[config.mk]
export PLATFORM = ihp-sg13g2
export DESIGN_NAME = risc_prog_loader_flat
export DESIGN_NICKNAME = d
export VERILOG_FILES = /design/src/rtl/risc_pkg.sv /design/src/rtl/risc_prog_loader_if.sv /design/src/rtl/gap_timer.sv /design/src/rtl/risc_prog_loader.sv /design/src/flat_wrapper.sv
export SDC_FILE = /design/constraint.sdc
export NUM_CORES = 1
export LEC_CHECK = 0
export ABC_AREA = 1
export ABC_CLOCK_PERIOD_IN_PS = 2200
export BUFFER_PORTS_ARGS = -buffer_cell sg13g2_buf_2
export CORE_UTILIZATION = 52
export DETAILED_ROUTE_END_ITERATION = 10
export PLACE_DENSITY_LB_ADDON = 0.08
export REMOVE_ABC_BUFFERS = 1
export SLEW_MARGIN = 15
export SYNTH_ARGS = -nofsm -noshare
export SYNTH_HDL_FRONTEND = slang
export SYNTH_HIERARCHICAL = 1
export SYNTH_SLANG_ARGS = --single-unit
[constraint.sdc]
create_clock -name clk -period 2.2 [get_ports clk]
set_clock_uncertainty 0.2 [all_clocks]
set_input_delay 0.11 -clock clk [delete_from_list [all_inputs] [get_ports clk]]
set_output_delay 0.11 -clock clk [all_outputs]
set_load 0.03 [all_outputs]
[src/rtl/risc_pkg.sv]
// Shared Risc16 definitions: instruction width, the loader frame start byte
// and the loader state encoding.
package risc_pkg;
    localparam int         INSTR_W   = 16;
    localparam logic [7:0] MAGIC_DEF = 8'hA5;

    typedef enum logic [2:0] {
        WAIT_MAGIC,
        GET_COUNT,
        GET_LO,
        GET_HI,
        GET_SUM,
        DONE,
        ERROR
    } ld_state_e;
endpackage

[src/rtl/risc_prog_loader_if.sv]
// Byte stream into the program loader. The source drives data and valid.
// The loader drives ready.
interface risc_prog_loader_if;
    logic [7:0] in_data;
    logic       in_valid;
    logic       in_ready;

    modport master (output in_data, in_valid, input in_ready);
    modport slave  (input in_data, in_valid, output in_ready);
endinterface

[src/rtl/gap_timer.sv]
// Idle-gap counter. It clears on every accepted byte and holds at zero while
// disabled. It asserts expire combinationally once it reaches TIMEOUT_CYC-1.
module gap_timer #(
    parameter int TIMEOUT_CYC = 1000000
) (
    input  logic clk,
    input  logic reset,
    input  logic clr,
    input  logic en,
    output logic expire
);
    localparam int CW = (TIMEOUT_CYC > 2) ? $clog2(TIMEOUT_CYC) : 1;

    logic [CW-1:0] cnt;

    assign expire = en && (cnt == CW'(TIMEOUT_CYC - 1));

    always_ff @(posedge clk) begin
        if (reset || clr || !en)
            cnt <= '0;
        else if (!expire)
            cnt <= cnt + CW'(1);
    end
endmodule

[src/rtl/risc_prog_loader.sv]
// Fills the Risc16 instruction memory from a framed byte stream:
// MAGIC, COUNT, COUNT x (LO, HI), then SUM, where SUM is the XOR of the data bytes.
module risc_prog_loader
    import risc_pkg::*;
#(
    parameter int         ADDR_W      = 4,
    parameter logic [7:0] MAGIC       = MAGIC_DEF,
    parameter int         TIMEOUT_CYC = 1000000
) (
    input  logic                clk,
    input  logic                reset,
    risc_prog_loader_if.slave   in_bus,
    output logic                mem_we,
    output logic [ADDR_W-1:0]   mem_addr,
    output logic [INSTR_W-1:0]  mem_wdata,
    output logic                cpu_hold,
    output logic                load_done,
    output logic                load_error,
    output logic [ADDR_W:0]     words_loaded
);
    localparam int DEPTH = 1 << ADDR_W;
    localparam int CW    = ADDR_W + 1;

    ld_state_e           state, state_n;
    logic [CW-1:0]       count_q, count_n, wl_n;
    logic [7:0]          lo_q, lo_n, sum_q, sum_n;
    logic                we_n;
    logic [ADDR_W-1:0]   addr_n;
    logic [INSTR_W-1:0]  wdata_n;
    logic                acc, gap_en, expire;

    assign in_bus.in_ready = 1'b1;
    assign acc    = in_bus.in_valid && in_bus.in_ready;
    assign gap_en = state inside {GET_COUNT, GET_LO, GET_HI, GET_SUM};

    gap_timer #(.TIMEOUT_CYC(TIMEOUT_CYC)) u_gap (
        .clk    (clk),
        .reset  (reset),
        .clr    (acc),
        .en     (gap_en),
        .expire (expire)
    );

    always_comb begin
        state_n = state;
        count_n = count_q;
        lo_n    = lo_q;
        sum_n   = sum_q;
        we_n    = 1'b0;
        addr_n  = mem_addr;
        wdata_n = mem_wdata;
        wl_n    = words_loaded;
        if (acc) begin
            case (state)
                WAIT_MAGIC, DONE, ERROR: begin
                    if (in_bus.in_data == MAGIC) begin
                        state_n = GET_COUNT;
                        sum_n   = 8'h00;
                        wl_n    = '0;
                    end
                end
                GET_COUNT: begin
                    if (in_bus.in_data == 8'h00 || int'(in_bus.in_data) > DEPTH)
                        state_n = ERROR;
                    else begin
                        count_n = CW'(in_bus.in_data);
                        state_n = GET_LO;
                    end
                end
                GET_LO: begin
                    lo_n    = in_bus.in_data;
                    sum_n   = sum_q ^ in_bus.in_data;
                    state_n = GET_HI;
                end
                GET_HI: begin
                    // The word index is the low bits of words_loaded. With a full-depth
                    // frame it wraps to 0 after the final write.
                    we_n    = 1'b1;
                    addr_n  = words_loaded[ADDR_W-1:0];
                    wdata_n = {in_bus.in_data, lo_q};
                    sum_n   = sum_q ^ in_bus.in_data;
                    wl_n    = words_loaded + CW'(1);
                    state_n = (wl_n == count_q) ? GET_SUM : GET_LO;
                end
                GET_SUM: state_n = (in_bus.in_data == sum_q) ? DONE : ERROR;
                default: state_n = WAIT_MAGIC;
            endcase
        end else if (expire) begin
            state_n = ERROR;
        end
    end

    always_ff @(posedge clk) begin
        if (reset) begin
            state        <= WAIT_MAGIC;
            count_q      <= '0;
            lo_q         <= 8'h00;
            sum_q        <= 8'h00;
            mem_we       <= 1'b0;
            mem_addr     <= '0;
            mem_wdata    <= '0;
            words_loaded <= '0;
            cpu_hold     <= 1'b1;
            load_done    <= 1'b0;
            load_error   <= 1'b0;
        end else begin
            state        <= state_n;
            count_q      <= count_n;
            lo_q         <= lo_n;
            sum_q        <= sum_n;
            mem_we       <= we_n;
            mem_addr     <= addr_n;
            mem_wdata    <= wdata_n;
            words_loaded <= wl_n;
            // The flags and the hold are registered from the next state, so they
            // change together.
            cpu_hold     <= (state_n != DONE);
            load_done    <= (state_n == DONE);
            load_error   <= (state_n == ERROR);
        end
    end
endmodule

[src/flat_wrapper.sv]
// flat-port wrapper written by rule: the top's interface ports become plain ports
module risc_prog_loader_flat import risc_pkg::*;
#(
    parameter int         ADDR_W      = 4,
    parameter logic [7:0] MAGIC       = MAGIC_DEF,
    parameter int         TIMEOUT_CYC = 1000000
)
  (clk, reset, mem_we, mem_addr, mem_wdata, cpu_hold, load_done, load_error, words_loaded, in_bus_in_data, in_bus_in_valid, in_bus_in_ready);
  risc_prog_loader_if in_bus_i ();
  input  logic clk;
  input  logic reset;
  output logic mem_we;
  output logic [ADDR_W-1:0] mem_addr;
  output logic [INSTR_W-1:0] mem_wdata;
  output logic cpu_hold;
  output logic load_done;
  output logic load_error;
  output logic [ADDR_W:0] words_loaded;
  input wire logic [$bits(in_bus_i.in_data)-1:0] in_bus_in_data;
  input wire logic [$bits(in_bus_i.in_valid)-1:0] in_bus_in_valid;
  output wire logic [$bits(in_bus_i.in_ready)-1:0] in_bus_in_ready;
  assign in_bus_i.in_data = in_bus_in_data;
  assign in_bus_i.in_valid = in_bus_in_valid;
  assign in_bus_in_ready = in_bus_i.in_ready;
  risc_prog_loader #(.ADDR_W(ADDR_W), .MAGIC(MAGIC), .TIMEOUT_CYC(TIMEOUT_CYC)) u_core (.clk(clk), .reset(reset), .in_bus(in_bus_i), .mem_we(mem_we), .mem_addr(mem_addr), .mem_wdata(mem_wdata), .cpu_hold(cpu_hold), .load_done(load_done), .load_error(load_error), .words_loaded(words_loaded));
endmodule
==> impl_results.md, run 1 <==
* Antenna-violating nets left at 0
* Area grow syn2layout at 22.4%
* Min-Delay Endpoint: u_core/lo_q[6]
* GRT Residual Overflow at 0
* Clk sinks at 73
* Fin nets at 603
* Via count of the routed design at 3130
* Tap Cells at 0
* Synth Instances at 441
* Post-Syn Area at 6740 sq um
* Crit path DAT at 1930 ps
* DP Worst Slack at 321 ps
* Core box area at 12400 sq um
* Syn avg cell area at 15.3 sq um
* Dominant synthesized flop cell: dfrbpq_1
* Final setup viols at 0
* Max-Cap Viols at 0
* Post-route non-filler standard cell count at 597
* Largest net degree at the start of global routing at 17
* Wire per inst at 18.1 microns
* CTS tree: done
* Io pins at 41
* Row count at 29
* Run status: finished, violations left
* Diode count at 0
* Critical path endpoint category: register
* Worst-path fanout max at 5
* PortBufs at 39
* Seq/Total Area, Yosys at 0.530
* Clk buf depth at 2
* Worst-margin pin slew at 345 ps
* Post-layout util at 0.665
* Fraction of layout cells with a size suffix above 1 at 0.151
* Initial Util at 0.543
* Initial DRC count at 129
* Inst Count DP at 563
* Cell Pwr Density at 358 nW/um^2
* Via-to-Cell Ratio at 5.24
* Peak VDD IR at 6.70 mV
* Peak Freq at 0.524 GHz
* Synth Warn # at 5
* Max_slew headroom at 0.862
* Vias in the first global route at 3099
* Fin crit period at 1910 ps
* First-pass GRT wire length at 18.2 mm
* Max-fanout violation count at 1
* Worst-path clk slew at 30 ps
* Hold path startpoint: u_core/lo_q[6]
* Final Hold Vio Count at 0
* Startpoint types: register
* Worst R2R Path Depth at 11
* RSZ-0062 raised after global routing: false
* Setup CP Type: register to register
* Final TNS setup at 0 ps
* PnR worst setup slack at 292 ps
* Routed wire length at 10.8 mm
* R2R Path End: u_core/u_gap/cnt[18]
* WHS Path Cells at 2
* Post-CTS setup buffer count at 0
* Fill count at 637
* Netlist cell types at 28
* Design Area, Final at 8250 sq um
* Worst min path class: register to register
* Worst skew pair latency at 330 ps
* Die H at 149 microns
* Clk root buf: buf_4
* Final period utilization at 0.867
* Slew Viols, Final at 0
* Pre-Repair DR Iteration Count at 4
* Placer Congestion at 0.452
* Initial antenna violation count at 0
* Leak at 300 nW
* Placed Area at 7660 sq um
* FF-to-FF setup slack at 290 ps
* Die ar. at 22200 sq um
* Total track usage at 0.0716
* Yosys reg bits at 73
* Hpwl dp at 8.36 mm
* CP required at 2220 ps
* Failing checks: max-fanout violations
* H-tree depth at 4
* Die Width at 149 microns
* CTS Buf Count at 17
* DR DRC count at 0
* Worst reg2reg path startpoint: u_core/u_gap/cnt[1]
==> kinds of logic (layout without fill, tap and decap cells) <==
| group | Yosys count | count (layout) | synth area share |
|---|---|---|---|
| buffers and inverters | 73 | 157 | 0.0705 |
| other | 2 | 74 | 0.00215 |
| AND/OR/NAND/NOR | 189 | 189 | 0.248 |
| AO/OA/AOI/OAI | 93 | 93 | 0.126 |
| XOR/XNOR | 11 | 11 | 0.0237 |
| flip-flops | 73 | 73 | 0.530 |
==> layout by cell type, fill, tap and decap left out <==
cell / n
inv_4: 2
a21oi_2: 1
tiehi: 74
buf_8: 16
nand2b_1: 11
nand4_1: 5
nor4_1: 4
nor2b_1: 7
nand2_2: 15
and2_1: 2
dfrbpq_1: 73
xor2_1: 1
xnor2_1: 10
nand3b_1: 2
buf_2: 39
nor2_2: 8
inv_2: 1
nand3_1: 17
dlygate4sd3_1: 10
nor3_2: 6
nand2_1: 45
nor2b_2: 1
inv_1: 63
nor3_1: 24
buf_1: 25
a21oi_1: 52
buf_4: 1
o21ai_1: 40
nor2_1: 42
==> through the flow <==
stage / total power, mW / hold slack, ps
2_1_floorplan: 1.99 / -37.3
3_3_place_gp: 2.05 / 77.0
3_5_place_dp: 2.05 / 78.3
4_1_cts: 2.98 / 89.8
5_1_grt: 3.07 / 100
6_report: 2.95 / 88.1
==> critical path, stage by stage, from the launching register on <==
cell	delay, ps
dfrbpq_1	210
nand2_2	60
nor2_2	90
nand4_1	170
nor3_2	150
nand3_1	170
nor3_2	160
nand3_1	170
nor3_2	190
and2_1	140
nor2_1	40
nor2_2	40
==> cells in the mapped netlist, drive strengths merged (8+ instances only) <==
library cell | count | area (sq um)
nor2b | 8 | 76.2
nand3 | 17 | 154
nand2b | 11 | 99.8
nor2 | 50 | 392
o21ai | 40 | 363
xnor2 | 10 | 145
nand2 | 60 | 490
inv | 59 | 334
buf | 14 | 142
nor3 | 30 | 316
a21oi | 53 | 486
dfrbpq | 73 | 3580
==> per-layer routing <==
layer	global-route usage	up-vias	wire [microns]
Metal1	-	1739	-
Metal2	0.196	1346	6440
Metal3	0.101	45	4210
Metal4	0.000834	0	140
Metal5	0	-	0
==> flip-flops by register name, summed over array words and instances (netlist names) <==
register / count
u_core/words_loaded: 5
u_core/mem_wdata: 16
u_core/lo_q: 8
u_core/count_q: 5
u_core/mem_we: 1
u_core/state: 3
u_core/mem_addr: 4
u_core/u_gap/cnt: 20
u_core/load_error: 1
u_core/load_done: 1
u_core/cpu_hold: 1
u_core/sum_q: 8
==> repair_timing <==
action,4_1_cts,5_1_grt
hold endpoints to repair,45,0
hold buffers,10,0
gates resized for setup,0,0
==> power breakdown <==
part | switching, mW | internal, mW | total, mW
registers | 0.0150 | 1.84 | 1.85
clock network | 0.353 | 0.557 | 0.910
logic | 0.124 | 0.0696 | 0.194
total | 0.492 | 2.46 | 2.95
==> worst max path at each step <==
stage	slack, ps	cells after the start	startpoint	end
global placement	380	11	u_core/u_gap/cnt[1]	u_core/u_gap/cnt[18]
finish	290	11	u_core/u_gap/cnt[1]	u_core/u_gap/cnt[18]
global route	80	11	u_core/u_gap/cnt[1]	u_core/u_gap/cnt[18]
CTS	300	11	u_core/u_gap/cnt[1]	u_core/u_gap/cnt[18]
floorplan	500	11	u_core/u_gap/cnt[1]	u_core/u_gap/cnt[18]
detailed placement	320	11	u_core/u_gap/cnt[1]	u_core/u_gap/cnt[18]
==> area by class of cell <==
| type | count | area (sq um) | share of cell area |
|---|---|---|---|
| clock inverter | 7 | 38.1 | 0.00462 |
| multi-input combinational | 293 | 2680 | 0.324 |
| tie | 74 | 537 | 0.0651 |
| inverter | 59 | 334 | 0.0404 |
| clock buffer | 17 | 392 | 0.0475 |
| timing repair buffer | 74 | 699 | 0.0846 |
| sequential | 73 | 3580 | 0.433 |
No activity file was read; power rests on OpenSTA's default activity.
==> inputs of run 2 (changes only) <==
--- a/config.mk
+++ b/config.mk
@@ -8,11 +8,13 @@
 export ABC_AREA = 1
 export ABC_CLOCK_PERIOD_IN_PS = 2200
 export BUFFER_PORTS_ARGS = -buffer_cell sg13g2_buf_2
-export CORE_UTILIZATION = 52
+export CELL_PAD_IN_SITES_DETAIL_PLACEMENT = 1
+export CELL_PAD_IN_SITES_GLOBAL_PLACEMENT = 1
+export CORE_UTILIZATION = 46
 export DETAILED_ROUTE_END_ITERATION = 10
 export PLACE_DENSITY_LB_ADDON = 0.08
 export REMOVE_ABC_BUFFERS = 1
-export SLEW_MARGIN = 15
+export SLEW_MARGIN = 20
 export SYNTH_ARGS = -nofsm -noshare
 export SYNTH_HDL_FRONTEND = slang
 export SYNTH_HIERARCHICAL = 1
==> run 2 against run 1 <==
The flow still finishes with violations (max-fanout violations). First-iteration DRC count shrank 4.7%. Via count grew 0.89%. Combinational power grew 3%. Global-route usage grew 0.36 points. Flip-flop and latch count is the same. Count of clock-buffer cells in the layout is the same. Maximum frequency shrank 3.2%. Final area shrank 0.26%. Sequential share of layout area grew 0.11 points. Power grew 0.52%. Register-to-register slack lost 60 ps. Critical path type unchanged. Critical endpoint unchanged. Highest routed layer unchanged.
==> impl_results.md, run 2 (synthesized netlist as in run 1, its figures left out) <==
* Run status: finished, violations left
* Failing checks: max-fanout violations
* Crit path launch: u_core/u_gap/cnt[1]
* Fin crit period at 1970 ps (+62.5 ps)
* WL Metal3 at 4.90 mm (+16%)
* Routed wire length at 12.6 mm (+17%)
* WHS Path Cells at 3 (+1)
* Die ar. at 24400 sq um (+9.9%)
* WL Metal2 at 7.52 mm (+17%)
* Metal4 Use GR at 0.00207 (+0.00123)
* Max reg flops at 20 (unchanged)
* Slew Viols, Final at 0 (unchanged)
* Final period utilization at 0.896 (+0.0284)
* Io pins at 41 (unchanged)
* Top Registers: u_core/u_gap/cnt: 20 flops, u_core/mem_wdata: 16 flops
* Final TNS setup at 0 ps (unchanged)
* Tap Cells at 0 (unchanged)
* RSZ-0062 raised after global routing: false
* Row count at 31 (+6.9%)
* R2R Path End: u_core/u_gap/cnt[18]
* CTS Buf Count at 17 (unchanged)
* Final setup viols at 0 (unchanged)
* Largest net degree at the start of global routing at 17 (unchanged)
* First-pass GRT wire length at 20.9 mm (+14%)
* Clk buf depth at 2 (unchanged)
* Vias in the first global route at 3411 (+10%)
* Area grow syn2layout at 22.1%
* Max-fanout violation count at 1 (unchanged)
* Leak at 342 nW (+14%)
* Worst-path fanout max at 5 (unchanged)
* DP Worst Slack at 247 ps (-73.6 ps)
* Worst hold slack at 81.5 ps (-6.64 ps)
* Clk root buf: buf_4
* FF-to-FF setup slack at 230 ps (-60 ps)
* Worst skew pair latency at 330 ps (about the same)
* Top Usage Layer GRT: Metal2
* Setup CP Type: register to register
* Core box area at 14100 sq um (+14%)
* Most common cell after layout, fill and taps aside: tiehi
* Via count of the routed design at 3158 (+0.89%)
* Worst min path class: primary input to register
* Antenna-violating nets left at 0 (unchanged)
* Biggest register: u_core/u_gap/cnt
* Fin nets at 600 (-0.50%)
* Max-Cap Viols at 0 (unchanged)
* Final Hold Vio Count at 0 (unchanged)
* Cell Pwr Density at 361 nW/um^2 (+0.79%)
* Post-layout util at 0.583 (-0.0816)
* PortBufs at 39 (unchanged)
* Total track usage at 0.0752 (+0.00361)
* Hpwl dp at 9.57 mm (+14%)
* Commonest non-fill, non-tap cells in the layout: tiehi, dfrbpq_1, inv_1, a21oi_1, nand2_1
* Peak VDD IR at 4.03 mV (-40%)
* Initial DRC count at 123 (-4.7%)
* Placer Congestion at 0.449 (-0.58%)
* GR Util Metal3 at 0.105 (+0.00432)
* Die Width at 156 microns (+4.8%)
* DR DRC count at 0 (unchanged)
* Peak Freq at 0.507 GHz (-3.2%)
* Diode count at 0 (unchanged)
* Initial antenna violation count at 0 (unchanged)
* Metal4 WL at 214 microns (+53%)
* Critical path endpoint category: register
* Die H at 156 microns (+4.8%)
* Fill count at 1001 (+57%)
* Worst-margin pin slew at 338 ps (-6.72 ps)
* Fraction of layout cells with a size suffix above 1 at 0.152 (+0.000761)
* Max_slew headroom at 0.865 (+0.00268)
* Worst R2R Path Depth at 11 (unchanged)
* Worst-path clk slew at 30 ps (about the same)
* Clk sinks at 73 (unchanged)
* CP required at 2210 ps (about the same)
* Worst reg2reg path startpoint: u_core/u_gap/cnt[1]
* Wire per inst at 21.3 microns (+18%)
* Area of the multi-input gates at 2680 sq um (unchanged)
* Pre-Repair DR Iteration Count at 6 (+2)
* Initial Util at 0.478 (-0.0654)
* Post-CTS Resized at 0 (unchanged)
* CTS tree: done
* CP endpoint: u_core/u_gap/cnt[18]
* Via-to-Cell Ratio at 5.32 (+1.4%)
* H-tree depth at 4 (unchanged)
* FF+latch area at 3580 sq um (unchanged)
* GRT Residual Overflow at 0 (unchanged)
* Startpoint types: register
* Metal2 Use GR at 0.206 (+0.00947)
* Crit path DAT at 1990 ps (+60 ps)
* PnR worst setup slack at 229 ps (-62.5 ps)
run 2: changes by cell type in the layout (fill, tap and decap cells not counted), sizes merged:
cell | before | now
buf | 81 | 78
run 2: per-layer routing:
metal / vias to the layer above / part of all wire
Metal1: 1729 / -
Metal2: 1397 / 0.60
Metal3: 32 / 0.39
Metal4: 0 / 0.017
Metal5: - / 0
run 2: repair_timing:
| item | CTS | global route |
|---|---|---|
| setup buffers | 0 | 1 |
| setup endpoints to repair | 0 | 2 |
| hold buffers | 10 | 0 |
| endpoints found under the hold margin | 41 | 0 |
run 2: layout make-up:
cell class                 count  share of cell area
clock inverter                 7             0.00463
inverter                      59              0.0406
timing repair buffer          71              0.0822
clock buffer                  17              0.0476
sequential                    73               0.434
multi-input combinational    293               0.325
tie                           74              0.0652
run 2: worst max-delay path, cell delays in order (launching register included):
cell	delay, ps
dfrbpq_1	200
nand2_2	60
nor2_2	90
nand4_1	180
nor3_2	170
nand3_1	170
nor3_2	160
nand3_1	190
nor3_2	190
and2_1	140
nor2_1	50
nor2_2	50
run 2: worst min path at each step:
stage	from	endpoint	slack (ps)
3_5_place_dp	reset	u_core/mem_we	60
6_report	reset	u_core/mem_we	80
5_1_grt	reset	u_core/mem_we	60
4_1_cts	reset	u_core/mem_we	70
3_3_place_gp	reset	u_core/mem_we	40
2_1_floorplan	reset	u_core/sum_q[0]	-40
run 2: power by group:
group	switching [mW]	total [mW]	internal, mW
sequential	0.0146	1.85	1.83
combinational	0.131	0.200	0.0690
clock	0.363	0.921	0.557
total	0.508	2.97	2.46
run 2: stage by stage:
stage / instances / instance area (sq um) / power, mW
2_1_floorplan: 499 / 7130 / 1.99
3_3_place_gp: 559 / 7630 / 2.05
3_5_place_dp: 559 / 7630 / 2.05
4_1_cts: 593 / 8220 / 2.99
5_1_grt: 594 / 8230 / 3.08
6_report: 594 / 8230 / 2.97
